This design was run with a modified .lib file in place of the original IHP SG13G2 PDK's. Gate delays, capacitances and power were changed (see the excerpt below), so these are not the results of the original IHP SG13G2. The PDK's .lef, .gds and wire RC files are unchanged.

==> src/rtl/fir_mac_sequencer_if.sv <==
// Sample-in / result-out stream bundle for fir_mac_sequencer.
// The slave modport is the filter side and the master modport is the source/sink side.
interface fir_mac_sequencer_if #(
    parameter int DWIDTH = 32
);
    logic              s_valid;
    logic              s_ready;
    logic [DWIDTH-1:0] s_data;
    logic              m_valid;
    logic              m_ready;
    logic [DWIDTH-1:0] m_data;
    logic              m_sat;

    modport slave (
        input  s_valid, s_data, m_ready,
        output s_ready, m_valid, m_data, m_sat
    );

    modport master (
        output s_valid, s_data, m_ready,
        input  s_ready, m_valid, m_data, m_sat
    );
endinterface

==> src/rtl/fir_mac_sequencer.sv <==
// Time-multiplexed FIR: a single signed MAC steps over TAPS coef/history pairs per sample.
// Optional macro FIR_SAT_EN clamps the result to DWIDTH bits and flags the clamp on m_sat.
module fir_mac_sequencer #(
    parameter int TAPS     = 20,
    parameter int DWIDTH   = 32,
    parameter int BIT_PREC = 4
) (
    input  logic                     clk,
    input  logic                     rst_n,
    input  logic                     coef_wr_en,
    input  logic [$clog2(TAPS)-1:0]  coef_wr_addr,
    input  logic [DWIDTH-1:0]        coef_wr_data,
    input  logic                     hist_clr,
    output logic                     busy,
    fir_mac_sequencer_if.slave       bus
);
    localparam int AW   = $clog2(TAPS);
    localparam int ACCW = 2*DWIDTH + AW;

    typedef enum logic [1:0] {
        ST_IDLE = 2'd0,
        ST_MAC  = 2'd1,
        ST_OUT  = 2'd2
    } state_t;

    state_t                   state_r;
    logic signed [DWIDTH-1:0] coef_r [TAPS];
    logic signed [DWIDTH-1:0] hist_r [TAPS];
    logic [AW-1:0]            wr_ptr_r;
    logic [AW-1:0]            hidx_r;
    logic [AW-1:0]            k_r;
    logic signed [ACCW-1:0]   acc_r;
    logic [DWIDTH-1:0]        m_data_r;
    logic                     m_valid_r;
    logic                     busy_r;

    logic                     s_ready_s;
    logic                     coef_addr_ok_s;
    logic signed [2*DWIDTH-1:0] prod_s;
    logic signed [ACCW-1:0]   acc_next_s;
    logic [DWIDTH-1:0]        out_data_s;

`ifdef FIR_SAT_EN
    logic                     m_sat_r;
    logic                     out_sat_s;
    logic signed [ACCW-1:0]   r_s;

    // True when v is representable as a signed DWIDTH-bit value.
    function automatic logic fits_dwidth(input logic signed [ACCW-1:0] v);
        return (&v[ACCW-1:DWIDTH-1]) || !(|v[ACCW-1:DWIDTH-1]);
    endfunction
`endif

    assign s_ready_s      = (state_r == ST_IDLE) && !coef_wr_en && !hist_clr;
    assign coef_addr_ok_s = (32'(coef_wr_addr) < TAPS);

    // MAC datapath and result formatting for the final tap.
    always_comb begin
        prod_s     = (2*DWIDTH)'(coef_r[k_r]) * (2*DWIDTH)'(hist_r[hidx_r]);
        acc_next_s = acc_r + ACCW'(prod_s);
`ifdef FIR_SAT_EN
        r_s = acc_next_s >>> BIT_PREC;
        if (fits_dwidth(r_s)) begin
            out_data_s = r_s[DWIDTH-1:0];
            out_sat_s  = 1'b0;
        end else begin
            out_data_s = r_s[ACCW-1] ? {1'b1, {(DWIDTH-1){1'b0}}} : {1'b0, {(DWIDTH-1){1'b1}}};
            out_sat_s  = 1'b1;
        end
`else
        out_data_s = acc_next_s[BIT_PREC +: DWIDTH];
`endif
    end

    // Sequencer FSM with configuration, history ring and registered outputs.
    always_ff @(posedge clk or negedge rst_n) begin
        if (!rst_n) begin
            state_r   <= ST_IDLE;
            for (int i = 0; i < TAPS; i++) begin
                coef_r[i] <= {DWIDTH{1'b0}};
                hist_r[i] <= {DWIDTH{1'b0}};
            end
            wr_ptr_r  <= {AW{1'b0}};
            hidx_r    <= {AW{1'b0}};
            k_r       <= {AW{1'b0}};
            acc_r     <= {ACCW{1'b0}};
            m_data_r  <= {DWIDTH{1'b0}};
            m_valid_r <= 1'b0;
            busy_r    <= 1'b0;
`ifdef FIR_SAT_EN
            m_sat_r   <= 1'b0;
`endif
        end else begin
            case (state_r)
                ST_IDLE: begin
                    if (coef_wr_en && coef_addr_ok_s) begin
                        coef_r[coef_wr_addr] <= coef_wr_data;
                    end
                    if (hist_clr) begin
                        for (int i = 0; i < TAPS; i++) begin
                            hist_r[i] <= {DWIDTH{1'b0}};
                        end
                        wr_ptr_r <= {AW{1'b0}};
                    end
                    if (bus.s_valid && s_ready_s) begin
                        hist_r[wr_ptr_r] <= bus.s_data;
                        hidx_r   <= wr_ptr_r;
                        wr_ptr_r <= (wr_ptr_r == AW'(TAPS-1)) ? {AW{1'b0}} : wr_ptr_r + AW'(1);
                        acc_r    <= {ACCW{1'b0}};
                        k_r      <= {AW{1'b0}};
                        busy_r   <= 1'b1;
                        state_r  <= ST_MAC;
                    end
                end
                ST_MAC: begin
                    acc_r  <= acc_next_s;
                    hidx_r <= (hidx_r == {AW{1'b0}}) ? AW'(TAPS-1) : hidx_r - AW'(1);
                    if (k_r == AW'(TAPS-1)) begin
                        m_data_r  <= out_data_s;
`ifdef FIR_SAT_EN
                        m_sat_r   <= out_sat_s;
`endif
                        m_valid_r <= 1'b1;
                        state_r   <= ST_OUT;
                    end else begin
                        k_r <= k_r + AW'(1);
                    end
                end
                ST_OUT: begin
                    if (bus.m_ready) begin
                        m_valid_r <= 1'b0;
                        busy_r    <= 1'b0;
                        state_r   <= ST_IDLE;
                    end
                end
                default: begin
                    m_valid_r <= 1'b0;
                    busy_r    <= 1'b0;
                    state_r   <= ST_IDLE;
                end
            endcase
        end
    end

    assign bus.s_ready = s_ready_s;
    assign bus.m_valid = m_valid_r;
    assign bus.m_data  = m_data_r;
    assign busy        = busy_r;
`ifdef FIR_SAT_EN
    assign bus.m_sat   = m_sat_r;
`else
    assign bus.m_sat   = 1'b0;
`endif
endmodule

==> src/flat_wrapper.sv <==
// flat-port wrapper written by rule: the top's interface ports become plain ports
module fir_mac_sequencer_flat 
#(
    parameter int TAPS     = 20,
    parameter int DWIDTH   = 32,
    parameter int BIT_PREC = 4
)
  (clk, rst_n, coef_wr_en, coef_wr_addr, coef_wr_data, hist_clr, busy, bus_s_valid, bus_s_data, bus_m_ready, bus_s_ready, bus_m_valid, bus_m_data, bus_m_sat);
  fir_mac_sequencer_if #(.DWIDTH(DWIDTH)) bus_i ();
  input  logic clk;
  input  logic rst_n;
  input  logic coef_wr_en;
  input  logic [$clog2(TAPS)-1:0] coef_wr_addr;
  input  logic [DWIDTH-1:0] coef_wr_data;
  input  logic hist_clr;
  output logic busy;
  input wire logic [$bits(bus_i.s_valid)-1:0] bus_s_valid;
  input wire logic [$bits(bus_i.s_data)-1:0] bus_s_data;
  input wire logic [$bits(bus_i.m_ready)-1:0] bus_m_ready;
  output wire logic [$bits(bus_i.s_ready)-1:0] bus_s_ready;
  output wire logic [$bits(bus_i.m_valid)-1:0] bus_m_valid;
  output wire logic [$bits(bus_i.m_data)-1:0] bus_m_data;
  output wire logic [$bits(bus_i.m_sat)-1:0] bus_m_sat;
  assign bus_i.s_valid = bus_s_valid;
  assign bus_i.s_data = bus_s_data;
  assign bus_i.m_ready = bus_m_ready;
  assign bus_s_ready = bus_i.s_ready;
  assign bus_m_valid = bus_i.m_valid;
  assign bus_m_data = bus_i.m_data;
  assign bus_m_sat = bus_i.m_sat;
  fir_mac_sequencer #(.TAPS(TAPS), .DWIDTH(DWIDTH), .BIT_PREC(BIT_PREC)) u_core (.clk(clk), .rst_n(rst_n), .coef_wr_en(coef_wr_en), .coef_wr_addr(coef_wr_addr), .coef_wr_data(coef_wr_data), .hist_clr(hist_clr), .busy(busy), .bus(bus_i));
endmodule
==> config.mk <==
export PLATFORM = ihp-sg13g2
export DESIGN_NAME = fir_mac_sequencer_flat
export DESIGN_NICKNAME = d
export VERILOG_FILES = /design/src/rtl/fir_mac_sequencer_if.sv /design/src/rtl/fir_mac_sequencer.sv /design/src/flat_wrapper.sv
export SDC_FILE = /design/constraint.sdc
export NUM_CORES = 2
export LEC_CHECK = 0
export BUFFER_PORTS_ARGS = -buffer_cell sg13g2_buf_2
export CAP_MARGIN = 20
export CORE_ASPECT_RATIO = 0.5
export CORE_MARGIN = 20
export CORE_UTILIZATION = 40
export CTS_BUF_LIST = sg13g2_buf_4 sg13g2_buf_8
export DETAILED_ROUTE_END_ITERATION = 6
export GPL_ROUTABILITY_DRIVEN = 0
export LIB_FILES = /design/modified/sg13g2_stdcell_typ_1p20V_25C.lib
export PLACE_DENSITY_LB_ADDON = 0.2
export SETUP_SLACK_MARGIN = 0.2
export SLEW_MARGIN = 25
export SYNTH_ARGS = -nofsm -noshare
export SYNTH_HDL_FRONTEND = slang
export SYNTH_SLANG_ARGS = --single-unit
export TNS_END_PERCENT = 100
==> constraint.sdc <==
create_clock -name clk -period 6.4 [get_ports clk]
set_input_delay 0.64 -clock clk [delete_from_list [all_inputs] [get_ports clk]]
set_output_delay 0.64 -clock clk [all_outputs]
set_load 0.005 [all_outputs]
==> ihp-sg13g2_excerpts/config.mk <==
# From ihp-sg13g2/config.mk (excerpt)
# A value set with ?= is a default, which the design's own settings replace.
export DONT_USE_CELLS += \
sg13g2_lgcp_1 \
sg13g2_sighold \
sg13g2_slgcp_1 \
sg13g2_dfrbp_2
export IO_PLACER_V ?= Metal2
export IO_PLACER_H ?= Metal3
export MIN_ROUTING_LAYER    ?= Metal2
export MAX_ROUTING_LAYER    ?= Metal5
==> ihp-sg13g2_excerpts/tech.lef <==
# From ihp-sg13g2/lef/sg13g2_tech.lef (excerpt)
LAYER Metal2
  TYPE ROUTING ;
  DIRECTION VERTICAL ;
  PITCH 0.48 ;
  WIDTH 0.20 ;
END Metal2
LAYER Metal3
  TYPE ROUTING ;
  DIRECTION HORIZONTAL ;
  PITCH 0.42 ;
  WIDTH 0.20 ;
END Metal3
LAYER Metal4
  TYPE ROUTING ;
  DIRECTION VERTICAL ;
  PITCH 0.48 ;
  WIDTH 0.20 ;
END Metal4
LAYER Metal5
  TYPE ROUTING ;
  DIRECTION HORIZONTAL ;
  PITCH 0.42 ;
  WIDTH 0.20 ;
END Metal5
# From ihp-sg13g2/lef/sg13g2_stdcell.lef (excerpt)
SITE CoreSite
  CLASS CORE ;
  SIZE 0.48 BY 3.78 ;
END CoreSite
==> ihp-sg13g2_excerpts/setRC.tcl <==
# From ihp-sg13g2/setRC.tcl (excerpt)
# kohm/um and pF/um, for estimates until the routed wires are extracted.
set_layer_rc -layer Metal2 -resistance 2.53519E-03 -capacitance 1.69121E-04
set_layer_rc -layer Metal3 -resistance 1.54329E-03 -capacitance 1.82832E-04
set_layer_rc -layer Metal4 -resistance 6.31424E-04 -capacitance 1.66454E-04
set_layer_rc -layer Metal5 -resistance 6.84051E-04 -capacitance 8.57431E-05
set_wire_rc -signal -resistance 2.07259E-03 -capacitance 1.73072E-04
set_wire_rc -clock -resistance 2.48603E-03 -capacitance 1.44812E-04
==> ihp-sg13g2_excerpts/modified/cells.lib <==
/* modified .lib (not the original values) */
/* An excerpt, not the whole library; the values are the modified ones that the flow read. Cells:
   for some kinds of gate, the type with the most total area after synthesis. Some cells of the
   worst setup path after synthesis are included. Some of that path's arcs have their delay table,
   with only the index points near the path's slews and loads. Of an arc's conditions, only those
   that set its delay on the path are kept. The other tables are samples, cut to their first index
   points. Other cells, attributes and tables are omitted. */
/* /design/modified/sg13g2_stdcell_typ_1p20V_25C.lib (modified) */
library (sg13g2_stdcell_typ_1p20V_25C) {
  delay_model : table_lookup;
  capacitive_load_unit (1,pf);
  leakage_power_unit : "1pW";
  time_unit : "1ns";
  voltage_unit : "1V";
  nom_voltage : 1.2;
  power_lut_template (POWER_7x7ds1) {
    variable_1 : input_transition_time;
    variable_2 : total_output_net_capacitance;
  }
  lu_table_template (TIMING_DELAY_7x7ds1) {
    variable_1 : input_net_transition;
    variable_2 : total_output_net_capacitance;
  }
  power_lut_template (passive_POWER_7x1ds1) {
    variable_1 : input_transition_time;
  }
  cell (sg13g2_a21oi_1) {
    area : 9.072;
    cell_leakage_power : 74.41;
    pin (Y) {
      direction : "output";
      function : "!((A1*A2)+B1)";
      max_capacitance : 0.3;
    }
    pin (A1) {
      direction : "input";
      capacitance : 0.00394824;
      rise_capacitance : 0.00391156;
      fall_capacitance : 0.00398492;
    }
    pin (A2) {
      direction : "input";
      capacitance : 0.00399483;
      rise_capacitance : 0.00405552;
      fall_capacitance : 0.00393414;
    }
    pin (B1) {
      direction : "input";
      capacitance : 0.00377056;
      rise_capacitance : 0.00386293;
      fall_capacitance : 0.0036782;
    }
  }
  cell (sg13g2_a22oi_1) {
    area : 10.8486;
    pin (Y) {
      direction : "output";
      function : "!((A1*A2)+(B1*B2))";
      max_capacitance : 0.3;
      timing () {
        related_pin : "A2";
        timing_sense : negative_unate;
        timing_type : combinational;
        when : "(A1 * B1)";
        cell_rise (TIMING_DELAY_7x7ds1) {
          index_1 ("0.0186, 0.0966, 0.174");
          index_2 ("0.001, 0.0234");
          values ( \
            "0.085948, 0.269038", \
            "0.128012, 0.316331", \
            "0.154344, 0.356031" \
          );
        }
      }
    }
    pin (A1) {
      direction : "input";
      capacitance : 0.00406573;
      rise_capacitance : 0.00403555;
      fall_capacitance : 0.00409591;
    }
    pin (A2) {
      direction : "input";
      capacitance : 0.00405535;
      rise_capacitance : 0.00412265;
      fall_capacitance : 0.00398807;
    }
    pin (B1) {
      direction : "input";
      capacitance : 0.00397961;
      rise_capacitance : 0.00415932;
      fall_capacitance : 0.00379992;
    }
    pin (B2) {
      direction : "input";
      capacitance : 0.00395016;
      rise_capacitance : 0.00403321;
      fall_capacitance : 0.00386712;
    }
  }
  cell (sg13g2_and2_1) {
    area : 9.072;
    cell_leakage_power : 101.831;
    pin (X) {
      direction : "output";
      function : "(A*B)";
      max_capacitance : 0.3;
      timing () {
        related_pin : "A";
        timing_sense : positive_unate;
        timing_type : combinational;
        cell_rise (TIMING_DELAY_7x7ds1) {
          index_1 ("0.0186, 0.0966");
          index_2 ("0.001, 0.0234");
          values ( \
            "0.100772, 0.205325", \
            "0.149701, 0.255732" \
          );
        }
      }
    }
    pin (A) {
      direction : "input";
      capacitance : 0.0030765;
      rise_capacitance : 0.00307869;
      fall_capacitance : 0.0030743;
    }
    pin (B) {
      direction : "input";
      capacitance : 0.00306871;
      rise_capacitance : 0.00313329;
      fall_capacitance : 0.00300412;
    }
  }
  cell (sg13g2_buf_1) {
    area : 7.2576;
    cell_leakage_power : 63.9839;
    pin (X) {
      direction : "output";
      function : "A";
      max_capacitance : 0.3;
    }
    pin (A) {
      direction : "input";
      capacitance : 0.00285187;
      rise_capacitance : 0.00288884;
      fall_capacitance : 0.0028149;
    }
  }
  cell (sg13g2_buf_2) {
    area : 9.072;
    pin (X) {
      direction : "output";
      function : "A";
      max_capacitance : 0.6;
      timing () {
        related_pin : "A";
        timing_sense : positive_unate;
        timing_type : combinational;
        cell_fall (TIMING_DELAY_7x7ds1) {
          index_1 ("0.0186, 0.0966, 0.174, 0.3294");
          index_2 ("0.001, 0.0468");
          values ( \
            "0.0738677, 0.148307", \
            "0.117768, 0.19378", \
            "0.14663, 0.224947", \
            "0.187349, 0.271424" \
          );
        }
      }
    }
    pin (A) {
      direction : "input";
      capacitance : 0.00330027;
      rise_capacitance : 0.00335538;
      fall_capacitance : 0.00324516;
    }
  }
  cell (sg13g2_dfrbpq_1) {
    area : 48.9888;
    cell_leakage_power : 352.256;
    pin (Q) {
      direction : "output";
      function : "IQ";
      max_capacitance : 0.3;
      timing () {
        related_pin : "CLK";
        timing_sense : non_unate;
        timing_type : rising_edge;
        cell_rise (TIMING_DELAY_7x7ds1) {
          index_1 ("0.0186, 0.0966");
          index_2 ("0.001, 0.0234, 0.039");
          values ( \
            "0.207895, 0.294669, 0.35228", \
            "0.257864, 0.345404, 0.403168" \
          );
        }
      }
    }
    pin (CLK) {
      direction : "input";
      capacitance : 0.00296356;
      rise_capacitance : 0.0031772;
      fall_capacitance : 0.0027143;
      internal_power () {
        rise_power (passive_POWER_7x1ds1) {
          index_1 ("0.0186, 0.0966, 0.174");
          values ( \
            "0.0111573, 0.0107671, 0.0107938" \
          );
        }
      }
    }
    pin (D) {
      direction : "input";
      capacitance : 0.00151899;
      rise_capacitance : 0.0015082;
      fall_capacitance : 0.0015298;
    }
    pin (RESET_B) {
      direction : "input";
      capacitance : 0.00544273;
      rise_capacitance : 0.00545335;
      fall_capacitance : 0.00543387;
    }
    ff (IQ,IQN) {
      clear : "RESET_B'";
      clocked_on : "CLK";
      next_state : "D";
    }
  }
  cell (sg13g2_inv_1) {
    area : 5.4432;
    cell_leakage_power : 53.5527;
    pin (Y) {
      direction : "output";
      function : "!(A)";
      max_capacitance : 0.3;
      timing () {
        related_pin : "A";
        timing_sense : negative_unate;
        timing_type : combinational;
        cell_rise (TIMING_DELAY_7x7ds1) {
          index_1 ("0.0186, 0.0966");
          index_2 ("0.001, 0.0234, 0.039");
          values ( \
            "0.0240607, 0.0993294, 0.14992", \
            "0.0466051, 0.149033, 0.20164" \
          );
        }
      }
    }
    pin (A) {
      direction : "input";
      capacitance : 0.0028101;
      rise_capacitance : 0.00286082;
      fall_capacitance : 0.0027594;
    }
  }
  cell (sg13g2_mux2_1) {
    area : 18.144;
    cell_leakage_power : 145.34;
    pin (X) {
      direction : "output";
      function : "(!S*A0)+(S*A1)";
      max_capacitance : 0.3;
      internal_power () {
        related_pin : "S";
        rise_power (POWER_7x7ds1) {
          index_1 ("0.0186, 0.0966, 0.174");
          index_2 ("0.001, 0.0234");
          values ( \
            "0.00816909, 0.00851163", \
            "0.00808689, 0.00841206", \
            "0.00805881, 0.00832026" \
          );
        }
      }
    }
    pin (A0) {
      direction : "input";
      capacitance : 0.00294738;
      rise_capacitance : 0.00299239;
      fall_capacitance : 0.00290236;
    }
    pin (A1) {
      direction : "input";
      capacitance : 0.00305769;
      rise_capacitance : 0.00310251;
      fall_capacitance : 0.00301286;
    }
    pin (S) {
      direction : "input";
      capacitance : 0.00535333;
      rise_capacitance : 0.00540239;
      fall_capacitance : 0.00530427;
    }
  }
  cell (sg13g2_mux4_1) {
    area : 38.1024;
    pin (X) {
      direction : "output";
      function : "(A0*(!S0*!S1))+(A1*(S0*!S1))+(A2*(!S0*S1))+(A3*(S0*S1))";
      max_capacitance : 0.3;
      timing () {
        related_pin : "S0";
        timing_sense : negative_unate;
        timing_type : combinational;
        when : "(A2 * !A3 * S1)";
        cell_fall (TIMING_DELAY_7x7ds1) {
          index_1 ("0.0966, 0.174");
          index_2 ("0.001, 0.0234");
          values ( \
            "0.208641, 0.280556", \
            "0.23112, 0.302956" \
          );
        }
      }
    }
    pin (A0) {
      direction : "input";
      capacitance : 0.00294934;
      rise_capacitance : 0.00299543;
      fall_capacitance : 0.00290326;
    }
    pin (A1) {
      direction : "input";
      capacitance : 0.00292532;
      rise_capacitance : 0.00296858;
      fall_capacitance : 0.00288208;
    }
    pin (A2) {
      direction : "input";
      capacitance : 0.00294791;
      rise_capacitance : 0.00299217;
      fall_capacitance : 0.00290366;
    }
    pin (A3) {
      direction : "input";
      capacitance : 0.00301338;
      rise_capacitance : 0.00305639;
      fall_capacitance : 0.00297035;
    }
    pin (S0) {
      direction : "input";
      capacitance : 0.00874371;
      rise_capacitance : 0.0104205;
      fall_capacitance : 0.00706691;
    }
    pin (S1) {
      direction : "input";
      capacitance : 0.00531913;
      rise_capacitance : 0.0053777;
      fall_capacitance : 0.00526057;
    }
  }
  cell (sg13g2_nand2_1) {
    area : 7.2576;
    cell_leakage_power : 46.31;
    pin (Y) {
      direction : "output";
      function : "!(A*B)";
      max_capacitance : 0.3;
      timing () {
        related_pin : "A";
        timing_sense : negative_unate;
        timing_type : combinational;
        cell_rise (TIMING_DELAY_7x7ds1) {
          index_1 ("0.0186, 0.0966, 0.174");
          index_2 ("0.001, 0.0234");
          values ( \
            "0.0186288, 0.0712254", \
            "0.0358386, 0.106201", \
            "0.044427, 0.133913" \
          );
        }
      }
    }
    pin (A) {
      direction : "input";
      capacitance : 0.00401144;
      rise_capacitance : 0.00406942;
      fall_capacitance : 0.00395347;
    }
    pin (B) {
      direction : "input";
      capacitance : 0.00413959;
      rise_capacitance : 0.00430348;
      fall_capacitance : 0.00397568;
    }
  }
  cell (sg13g2_nor2_1) {
    area : 7.2576;
    cell_leakage_power : 87.8989;
    pin (Y) {
      direction : "output";
      function : "!(A+B)";
      max_capacitance : 0.3;
      timing () {
        related_pin : "A";
        timing_sense : negative_unate;
        timing_type : combinational;
        cell_fall (TIMING_DELAY_7x7ds1) {
          index_1 ("0.0186, 0.0966");
          index_2 ("0.001, 0.0234");
          values ( \
            "0.0316852, 0.096591", \
            "0.0648102, 0.155291" \
          );
        }
      }
    }
    pin (A) {
      direction : "input";
      capacitance : 0.00319271;
      rise_capacitance : 0.00316279;
      fall_capacitance : 0.00322264;
    }
    pin (B) {
      direction : "input";
      capacitance : 0.00306501;
      rise_capacitance : 0.00314241;
      fall_capacitance : 0.00298761;
    }
  }
  cell (sg13g2_o21ai_1) {
    area : 9.072;
    cell_leakage_power : 131.706;
    pin (Y) {
      direction : "output";
      function : "!((A1+A2)*B1)";
      max_capacitance : 0.3;
      timing () {
        related_pin : "A1";
        timing_sense : negative_unate;
        timing_type : combinational;
        cell_fall (TIMING_DELAY_7x7ds1) {
          index_1 ("0.0186, 0.0966, 0.174");
          index_2 ("0.001, 0.0234");
          values ( \
            "0.0500501, 0.152695", \
            "0.0790692, 0.190679", \
            "0.0970769, 0.222802" \
          );
        }
      }
    }
    pin (A1) {
      direction : "input";
      capacitance : 0.0043493;
      rise_capacitance : 0.00446879;
      fall_capacitance : 0.00422981;
    }
    pin (A2) {
      direction : "input";
      capacitance : 0.00430937;
      rise_capacitance : 0.00455053;
      fall_capacitance : 0.00406822;
    }
    pin (B1) {
      direction : "input";
      capacitance : 0.00414042;
      rise_capacitance : 0.00425651;
      fall_capacitance : 0.00402434;
    }
  }
  cell (sg13g2_or3_1) {
    area : 12.7008;
    cell_leakage_power : 80.4692;
    pin (X) {
      direction : "output";
      function : "(A+B+C)";
      max_capacitance : 0.3;
      timing () {
        related_pin : "A";
        timing_sense : positive_unate;
        timing_type : combinational;
        cell_rise (TIMING_DELAY_7x7ds1) {
          index_1 ("0.0186, 0.0966");
          index_2 ("0.001, 0.0234, 0.039");
          values ( \
            "0.0522907, 0.10708, 0.142485", \
            "0.085408, 0.140516, 0.175889" \
          );
        }
      }
    }
    pin (A) {
      direction : "input";
      capacitance : 0.00365786;
      rise_capacitance : 0.00367278;
      fall_capacitance : 0.00364296;
    }
    pin (B) {
      direction : "input";
      capacitance : 0.00356396;
      rise_capacitance : 0.00361578;
      fall_capacitance : 0.00351214;
    }
    pin (C) {
      direction : "input";
      capacitance : 0.00338834;
      rise_capacitance : 0.00352414;
      fall_capacitance : 0.00325256;
    }
  }
  cell (sg13g2_tielo) {
    area : 7.2576;
    cell_leakage_power : 45.6999;
    pin (L_LO) {
      direction : "output";
      function : "0";
    }
  }
  cell (sg13g2_xnor2_1) {
    area : 14.5152;
    cell_leakage_power : 227.877;
    pin (Y) {
      direction : "output";
      function : "!(A^B)";
      max_capacitance : 0.3;
      timing () {
        related_pin : "B";
        timing_sense : non_unate;
        timing_type : combinational;
        cell_rise (TIMING_DELAY_7x7ds1) {
          index_1 ("0.0966, 0.174, 0.3294");
          index_2 ("0.001, 0.0234");
          values ( \
            "0.0973164, 0.278928", \
            "0.120211, 0.323141", \
            "0.151198, 0.400542" \
          );
        }
      }
      internal_power () {
        related_pin : "B";
        rise_power (POWER_7x7ds1) {
          index_1 ("0.0186, 0.0966, 0.174");
          index_2 ("0.001, 0.0234");
          values ( \
            "0.0109774, 0.0109318", \
            "0.0105121, 0.0107297", \
            "0.0105198, 0.0107489" \
          );
        }
      }
    }
    pin (A) {
      direction : "input";
      capacitance : 0.00539692;
      rise_capacitance : 0.00542878;
      fall_capacitance : 0.00536506;
    }
    pin (B) {
      direction : "input";
      capacitance : 0.00488478;
      rise_capacitance : 0.00490523;
      fall_capacitance : 0.00486433;
    }
  }
}
Results with the modified .lib:
* After elaboration in Yosys (flattened, before gate mapping)
Index checks and enable logic that the tools add are counted.
Cells by class: add/sub/neg operators 4, multiply operators 1, magnitude comparators 7, eq/ne operators 8, multiplexer cells 35, bitwise logic cells 6, reductions and logical operators 20
Operators by type and width (count):
- $mux 640 | 3
- $bwmux 640 | 2
- $bmux 32 s5 | 2
- $demux 32 s5 | 2
- $mux 32 | 6
- $pmux 69 s2 | 1
- $add 69x64->69 | 1
- $mux 69 | 1
- $mul 32x32->64 | 1
- $mux 5 | 7
- $ge 6x6->1 const B | 4
- $not 5->6 | 4
- $pmux 5 s2 | 2
- $lt 6x1->1 const B | 2
- $reduce_and 3->1 | 4
- $add 5x1->5 const B | 2
- $eq 5x5->1 const B | 2
- $reduce_and 2->1 | 4
- $logic_and 1x1->1 | 6
- $mux 2 | 3
- $ne 2x2->1 const B | 3
- $pmux 1 s3 | 2
- $pmux 2 s3 | 1
- $logic_not 5->1 | 1
- 10 further kinds | 15
Word-level totals: flip-flop bits (word level) 1400, input bits 75, output and inout port bits 36, word-level logic and storage cells 129

* Longest topological paths before layout
depth in word-level cells 7, mapped depth 46

* Least setup slack after synthesis
No wires, ideal clock.
path type reg2reg, start point register u_core.hidx_r[0], end point register u_core.m_data_r[30], in the netlist u_core.bus.m_data[30], arrival 6715 ps, required time 6229 ps, path slack -486 ps, cell stages (with the launch flop) 41, path buffers 12, period minus slack after synthesis 6886 ps, path through dfrbpq_1 -> buf_8 -> buf_8 -> buf_4 -> buf_8 -> buf_8 -> buf_8 -> buf_4 -> buf_4 -> buf_4 -> mux4_1 -> a22oi_1 -> buf_4 -> inv_1 -> nand2_1 -> xor2_1 -> xnor2_1 -> a21o_1 -> [... 5 more ...] -> and2_1 -> a21oi_1 -> xor2_1 -> xor2_1 -> a21oi_1 -> buf_2 -> nor2_1 -> a21o_1 -> a221oi_1 -> a21oi_2 -> o21ai_1 -> a221oi_1 -> buf_2 -> o21ai_1 -> a21oi_2 -> o21ai_1 -> xnor2_1 -> o21ai_1
On the way: longest elaborated chain between the ends 6
Ends and longest elaborated chain:
- start, declared | RTL line fir_mac_sequencer.sv:30 | logic [AW-1:0] hidx_r;
- start signal, assigned | RTL line fir_mac_sequencer.sv:84 | hidx_r <= {AW{1'b0}};
- start signal, assigned | RTL line fir_mac_sequencer.sv:107 | hidx_r <= wr_ptr_r;
- start signal, assigned | RTL line fir_mac_sequencer.sv:117 | hidx_r <= (hidx_r == {AW{1'b0}}) ? AW'(TAPS-1) : hidx_r - AW'(1);
- $not 5->6 (implied by the code) | RTL line fir_mac_sequencer.sv:59 | prod_s = (2*DWIDTH)'(coef_r[k_r]) * (2*DWIDTH)'(hist_r[hidx_r]);
- $bmux 32 s5 | RTL line fir_mac_sequencer.sv:59
- $mux 32 (implied by the code) (2 in series) | RTL line fir_mac_sequencer.sv:59
- $mul 32x32->64 | RTL line fir_mac_sequencer.sv:59
- $add 69x64->69 | RTL line fir_mac_sequencer.sv:60 | acc_next_s = acc_r + ACCW'(prod_s);
- end signal, assigned | RTL line fir_mac_sequencer.sv:87 | m_data_r <= {DWIDTH{1'b0}};
- end signal, assigned | RTL line fir_mac_sequencer.sv:119 | m_data_r <= out_data_s;
- end, declared | RTL line fir_mac_sequencer.sv:33 | logic [DWIDTH-1:0] m_data_r;
Every way passes these cells. The select of a mux whose other input is x is not followed. A chain may end at the register's enable or synchronous reset.

* Final worst setup path
start point register u_core.k_r[0], end point register u_core.acc_r[34]
On the way: longest elaborated chain between the ends 7
Ends and longest elaborated chain:
- start, declared | RTL line fir_mac_sequencer.sv:31 | logic [AW-1:0] k_r;
- start signal, assigned | RTL line fir_mac_sequencer.sv:85 | k_r <= {AW{1'b0}};
- start signal, assigned | RTL line fir_mac_sequencer.sv:110 | k_r <= {AW{1'b0}};
- start signal, assigned | RTL line fir_mac_sequencer.sv:126 | k_r <= k_r + AW'(1);
- $not 5->6 (implied by the code) | RTL line fir_mac_sequencer.sv:59
- $bmux 32 s5 | RTL line fir_mac_sequencer.sv:59
- $mux 32 (implied by the code) (2 in series) | RTL line fir_mac_sequencer.sv:59
- $mul 32x32->64 | RTL line fir_mac_sequencer.sv:59
- $add 69x64->69 | RTL line fir_mac_sequencer.sv:60
- $pmux 69 s2 | RTL line fir_mac_sequencer.sv:94 | case (state_r)
- end signal, assigned | RTL line fir_mac_sequencer.sv:86 | acc_r <= {ACCW{1'b0}};
- end signal, assigned | RTL line fir_mac_sequencer.sv:109 | acc_r <= {ACCW{1'b0}};
- end signal, assigned | RTL line fir_mac_sequencer.sv:116 | acc_r <= acc_next_s;
- end, declared | RTL line fir_mac_sequencer.sv:32 | logic signed [ACCW-1:0] acc_r;
Every way passes these cells. The select of a mux whose other input is x is not followed.

* Use of the excerpt's cells after synthesis
Cells by type:
- dfrbpq_1 | count 1367, area 66967.7 µm²
- mux2_1 | count 943, area 17109.8 µm²
- xnor2_1 | count 900, area 13063.7 µm²
- o21ai_1 | count 1142, area 10360.2 µm²
- mux4_1 | count 242, area 9220.8 µm²
- nand2_1 | count 1027, area 7453.6 µm²
- buf_1 | count 781, area 5668.2 µm²
- nor2_1 | count 634, area 4601.3 µm²
- a21oi_1 | count 394, area 3574.4 µm²
- a22oi_1 | count 157, area 1703.2 µm²
- and2_1 | count 155, area 1406.2 µm²
- buf_2 | count 151, area 1369.9 µm²
- inv_1 | count 177, area 963.4 µm²
- or3_1 | count 59, area 749.3 µm²
- tielo | count 1, area 7.3 µm²
- types not in the excerpt (24) | count 2041, area 23614.4 µm²
- total | count 10171, area 167833.3 µm²

* Cell delays on the worst setup path before layout
No wires, ideal clock.
Start of the path: path type reg2reg, launch clock arrival 0.0000 ns
Arcs:
- dfrbpq_1 | pins CLK -> Q, edge in and out rise -> rise, slew at the input 0.0000 ns, load 0.0110 pF, arc delay 0.2345 ns, arrival at the output 0.2345 ns
- buf_8 | pins A -> X, edge in and out rise -> rise, slew at the input 0.0737 ns, load 0.0275 pF, arc delay 0.1126 ns, arrival at the output 0.3472 ns
- buf_8 | pins A -> X, edge in and out rise -> rise, slew at the input 0.0358 ns, load 0.0585 pF, arc delay 0.1050 ns, arrival at the output 0.4522 ns
- buf_4 | pins A -> X, edge in and out rise -> rise, slew at the input 0.0518 ns, load 0.0797 pF, arc delay 0.1855 ns, arrival at the output 0.6376 ns
- buf_8 | pins A -> X, edge in and out rise -> rise, slew at the input 0.1139 ns, load 0.0997 pF, arc delay 0.1678 ns, arrival at the output 0.8054 ns
- buf_8 | pins A -> X, edge in and out rise -> rise, slew at the input 0.0784 ns, load 0.1048 pF, arc delay 0.1524 ns, arrival at the output 0.9579 ns
- buf_8 | pins A -> X, edge in and out rise -> rise, slew at the input 0.0800 ns, load 0.0735 pF, arc delay 0.1384 ns, arrival at the output 1.0962 ns
- buf_4 | pins A -> X, edge in and out rise -> rise, slew at the input 0.0623 ns, load 0.0835 pF, arc delay 0.1963 ns, arrival at the output 1.2925 ns
- buf_4 | pins A -> X, edge in and out rise -> rise, slew at the input 0.1184 ns, load 0.0715 pF, arc delay 0.2177 ns, arrival at the output 1.5102 ns
- buf_4 | pins A -> X, edge in and out rise -> rise, slew at the input 0.1064 ns, load 0.0936 pF, arc delay 0.2340 ns, arrival at the output 1.7442 ns
- mux4_1 | pins S0 -> X, edge in and out rise -> fall, slew at the input 0.1303 ns, load 0.0040 pF, arc delay 0.2280 ns, arrival at the output 1.9722 ns
- a22oi_1 | pins A2 -> Y, edge in and out fall -> rise, slew at the input 0.0377 ns, load 0.0049 pF, arc delay 0.1280 ns, arrival at the output 2.1003 ns
- [... 17 more ...]
- nor2_1 | pins A -> Y, edge in and out rise -> fall, slew at the input 0.0924 ns, load 0.0148 pF, arc delay 0.1179 ns, arrival at the output 4.9370 ns
- a21o_1 | pins B1 -> X, edge in and out fall -> fall, slew at the input 0.0907 ns, load 0.0039 pF, arc delay 0.1798 ns, arrival at the output 5.1168 ns
- a221oi_1 | pins A2 -> Y, edge in and out fall -> rise, slew at the input 0.0434 ns, load 0.0081 pF, arc delay 0.2681 ns, arrival at the output 5.3849 ns
- a21oi_2 | pins A2 -> Y, edge in and out rise -> fall, slew at the input 0.2409 ns, load 0.0117 pF, arc delay 0.1797 ns, arrival at the output 5.5646 ns
- o21ai_1 | pins A1 -> Y, edge in and out fall -> rise, slew at the input 0.1108 ns, load 0.0080 pF, arc delay 0.1618 ns, arrival at the output 5.7264 ns
- a221oi_1 | pins A2 -> Y, edge in and out rise -> fall, slew at the input 0.1305 ns, load 0.0032 pF, arc delay 0.1535 ns, arrival at the output 5.8800 ns
- buf_2 | pins A -> X, edge in and out fall -> fall, slew at the input 0.1190 ns, load 0.0149 pF, arc delay 0.1494 ns, arrival at the output 6.0293 ns
- o21ai_1 | pins A1 -> Y, edge in and out fall -> rise, slew at the input 0.0471 ns, load 0.0081 pF, arc delay 0.1375 ns, arrival at the output 6.1668 ns
- a21oi_2 | pins A2 -> Y, edge in and out rise -> fall, slew at the input 0.1262 ns, load 0.0158 pF, arc delay 0.1564 ns, arrival at the output 6.3232 ns
- o21ai_1 | pins A1 -> Y, edge in and out fall -> rise, slew at the input 0.1047 ns, load 0.0049 pF, arc delay 0.1355 ns, arrival at the output 6.4587 ns
- xnor2_1 | pins B -> Y, edge in and out rise -> rise, slew at the input 0.0982 ns, load 0.0090 pF, arc delay 0.1630 ns, arrival at the output 6.6216 ns
- o21ai_1 | pins A1 -> Y, edge in and out rise -> fall, slew at the input 0.1462 ns, load 0.0015 pF, arc delay 0.0934 ns, arrival at the output 6.7151 ns
End of the path: arrival 6.7151 ns, required time 6.2288 ns, path slack -0.4863 ns

Results with the modified .lib:
==> summary.md <==
| Metric | Value |
|---|---|
| Seq. cell area | 67000 um^2 |
| Total CTS buffers | 213 |
| Wire per inst | 32.4 um |
| Final ANT Viol Nets | 0 |
| Vias in the first global route | 86700 |
| FF-to-FF Start | u_core.k_r[0] |
| First-pass GRT wire length | 652000 um |
| Row cnt | 120 |
| Average cell area after synthesis | 16.5 um^2 |
| Final Hold Viols | 0 |
| H-Tree Depth | 5 |
| HPWL after detailed placement | 361000 um |
| Final design utilization | 0.485 |
| Die width | between 900 and 1000 um |
| Setup CP Type | flip-flop to flip-flop |
| Area of the multi-input gates | 90200 um^2 |
| Synth Register Bits | approximately 1400 |
| # fillers | 24300 |
| Die height | 498 um |
| Critical path's largest stage delay | 0.45 ns |
| Routed Wire Length | 447000 um |
| Gate power share | 0.658 |
| CP bufs+invs | 14 |
| Slew HR | 0.386 |
| Pwr Density | 307 nW/um^2 |
| Synth warn | 1 |
| Worst-margin pin slew | 1.54 ns |
| CP Data Arrival Time | ~8.4 ns |
| CP Depth | 44 |
| Clock power share | 0.112 |
| Type of the most critical hold path | primary input to flip-flop |
| Tot GR Track Use | 0.116 |
| Fmax | 0.126 GHz |
| Hold Path Depth | 2 |
| Worst skew pair latency | around 0.66 ns |
| GRT Residual Overflow | 0 |
| Clock skew | 0.0594 ns |
| Fin. max-slew vios | 0 |
| Setup ws final | -1.51 ns |
| Final period util | 1.24 |
| Drt drc | 0 |
| Min cycle time layout | a little under 8 ns |
| Drt first-iter violations | approximately 4000 |
| Switching share of power | 0.365 |
| Int Pwr | 0.0393 W |
| Post-cts hold buffer count | 0 |
| Sequential share of the synthesized area | 0.399 |
| Crit path top cell by count | o21ai_1 |
| Nature of the critical path endpoint | flip-flop |
| NumNets Final | ~14000 |
| CTS tree | done |
| Hold_sp | coef_wr_data[29] |
| Place WS | -2.28 ns |
| Setup crit start | u_core.k_r[0] |
| Post-synth top flop | dfrbpq_1 |
| Total core area | 415000 um^2 |
| Die Area | 476000 um^2 |
| Root Buffer | buf_8 |
| Startpoint types | flip-flop |
| Net switching power figure | 0.0226 W |
| Max-fanout violation count | 0 |
| Largest delay share family, worst path | compound AO/OA/AOI/OAI gates |
| Port Buf Inserts | between 100 and 150 |
| Failing checks | negative setup slack |
| Gate Count Post-Synth | 10200 |
| Crit Path Max Fanout | 8 |
| Max-cap viol count | 0 |
| Synth-to-Final Area Change | 20.0% |
| Initial Utilization | 0.404 |
| Reg2reg path depth | 44 |
| # IOs | approximately 110 |
| Mapped Area | between 150000 and 200000 um^2 |
| Mapped Nets | 10200 |
| Via density | ~6 |
| Largest net degree at the start of global routing | 9 |
| Clock sink count | 1367 |
| Worst Path Required | 6.87 ns |
| Pleak | 11200 nW |
| Share of cells above drive strength 1 | 0.0876 |
| N_taps | 0 |
| N_diodes | 0 |
| Clock buffer depth | 4 |
| Unrepaired setup endpoints after global routing | true |
| Final setup fails | 30 |
| Pre-antenna DRT Iters | 5 |
| Initial antenna violation count | 3 |
| Yosys cell types | 39 |
| Critical Path Slowest Stage Cell | a221oi_1 |
| Reg clk slew, reported paths | 0.05 ns |
| Sequential share of power | 0.230 |
| VDD IR max | 36.0 mV |
| Status | finished with violations |
| Via count | around 85000 |
[Yosys cell counts, types with 15 or more instances]
library cell | instances | area share
nor2b_1 | 66 | 0.0036
a221oi_1 | 104 | 0.0090
buf_1 | 781 | 0.034
or2_1 | 82 | 0.0044
nand4_1 | 87 | 0.0056
and2_1 | 155 | 0.0084
mux2_1 | 943 | 0.10
nand3_1 | 741 | 0.040
mux4_1 | 242 | 0.055
or4_1 | 24 | 0.0021
buf_2 | 151 | 0.0082
nor3_1 | 71 | 0.0038
a21oi_1 | 394 | 0.021
dfrbpq_1 | 1367 | 0.40
inv_1 | 177 | 0.0057
nor2_1 | 634 | 0.027
or3_1 | 59 | 0.0045
and3_1 | 38 | 0.0029
xnor2_1 | 900 | 0.078
xor2_1 | 278 | 0.024
buf_8 | 55 | 0.0077
nor4_1 | 30 | 0.0019
o21ai_1 | 1142 | 0.062
nand2_1 | 1027 | 0.044
nand2b_1 | 119 | 0.0064
buf_4 | 118 | 0.010
a21o_1 | 175 | 0.013
a22oi_1 | 157 | 0.010
and4_1 | 15 | 0.0013
[layout make-up]
type,count,area share
flip-flops and latches,1367,0.332
clock inverters,3,0.000135
repair buffers,4526,0.187
inverters,181,0.00494
multi-input cells,7510,0.448
tie cells,1,0.0000360
clock buffers,233,0.0273
[cells in the final DEF, fill, tap and decap left out, types with 55 or more instances in the layout]
cell type	instances
nand2_1	1018
buf_1	3723
nand4_1	87
buf_8	403
inv_1	176
a21o_1	170
and2_1	149
o21ai_1	1142
nor2_1	608
buf_2	513
mux2_1	943
nand3_1	741
a221oi_1	104
or2_1	79
xor2_1	278
mux4_1	242
or3_1	55
nor2b_1	63
a21oi_2	65
a21oi_1	338
nor3_1	59
dfrbpq_1	1361
xnor2_1	900
nand2b_1	118
buf_4	110
a22oi_1	157
[power groups by stage]
stage / combinational, W / sequential [W] / clock, W
2_1_floorplan: 0.0240 / 0.0142 / 0
3_3_place_gp: 0.0378 / 0.0144 / 0
3_5_place_dp: 0.0381 / 0.0144 / 0
4_1_cts: 0.0391 / 0.0143 / 0.00688
5_1_grt: 0.0435 / 0.0144 / 0.00720
6_report: 0.0407 / 0.0143 / 0.00691
[registers in the layout (all words and copies together), names as in the netlist]
signal,cells
u_core.hist_r,640
u_core.bus.m_data,32
u_core.hidx_r,5
u_core.coef_r,640
u_core.acc_r,36
u_core.bus.m_valid,1
u_core.k_r,5
u_core.wr_ptr_r,5
u_core.state_r,2
u_core.busy,1
[worst paths after layout]
kind / to / slack (ns)
worst max-delay path: u_core.acc_r[34] / -1.51
worst min-delay path: u_core.coef_r[541] / 0.23
worst max register to register: u_core.acc_r[34] / -1.51
worst min register to register: u_core.bus.m_data[29] / 0.36
max in group asynchronous: u_core.hist_r[143] / 3.81
min in group asynchronous: u_core.coef_r[374] / 0.78
[per-layer routing]
metal / GRT usage / wire length [um] / vias to the layer above
Metal5: 0.00218 / 2440 / -
Metal4: 0.00289 / 12600 / 53
Metal3: 0.219 / 226000 / 1712
Metal2: 0.240 / 206000 / 39700
Metal1: - / - / 43700
[timing repair]
action,4_1_cts,5_1_grt
pin swaps,129,183
setup buffers,94,104
endpoints found under the setup margin,46,46
gates resized for setup,122,211
[kinds of logic (layout without fill, tap and decap cells)]
kind of cell / after synthesis / in the layout / synth area share
other: 1 / 1 / 0.0000432
AO/OA/AOI/OAI: 1982 / 1982 / 0.116
AND/OR/NAND/NOR: 3165 / 3165 / 0.158
flip-flops: 1367 / 1367 / 0.399
XOR/XNOR: 1178 / 1178 / 0.102
multiplexers: 1185 / 1185 / 0.157
buffers and inverters: 1293 / 4943 / 0.0677
[stage by stage]
stage               TNS (ns)  std cells  total power [W]  hold WS [ns]  instance area [um^2]
floorplan             -0.490      10200           0.0382         0.336                168000
global placement      -36.59      13400           0.0522         0.347                193000
detailed placement    -51.59      13400           0.0525         0.353                193000
CTS                   -25.18      13700           0.0602        0.0577                200000
global route          -40.71      13800           0.0651        0.0360                201000
finish                -26.40      13800           0.0619         0.234                201000
No activity file was read; power rests on OpenSTA's default activity.
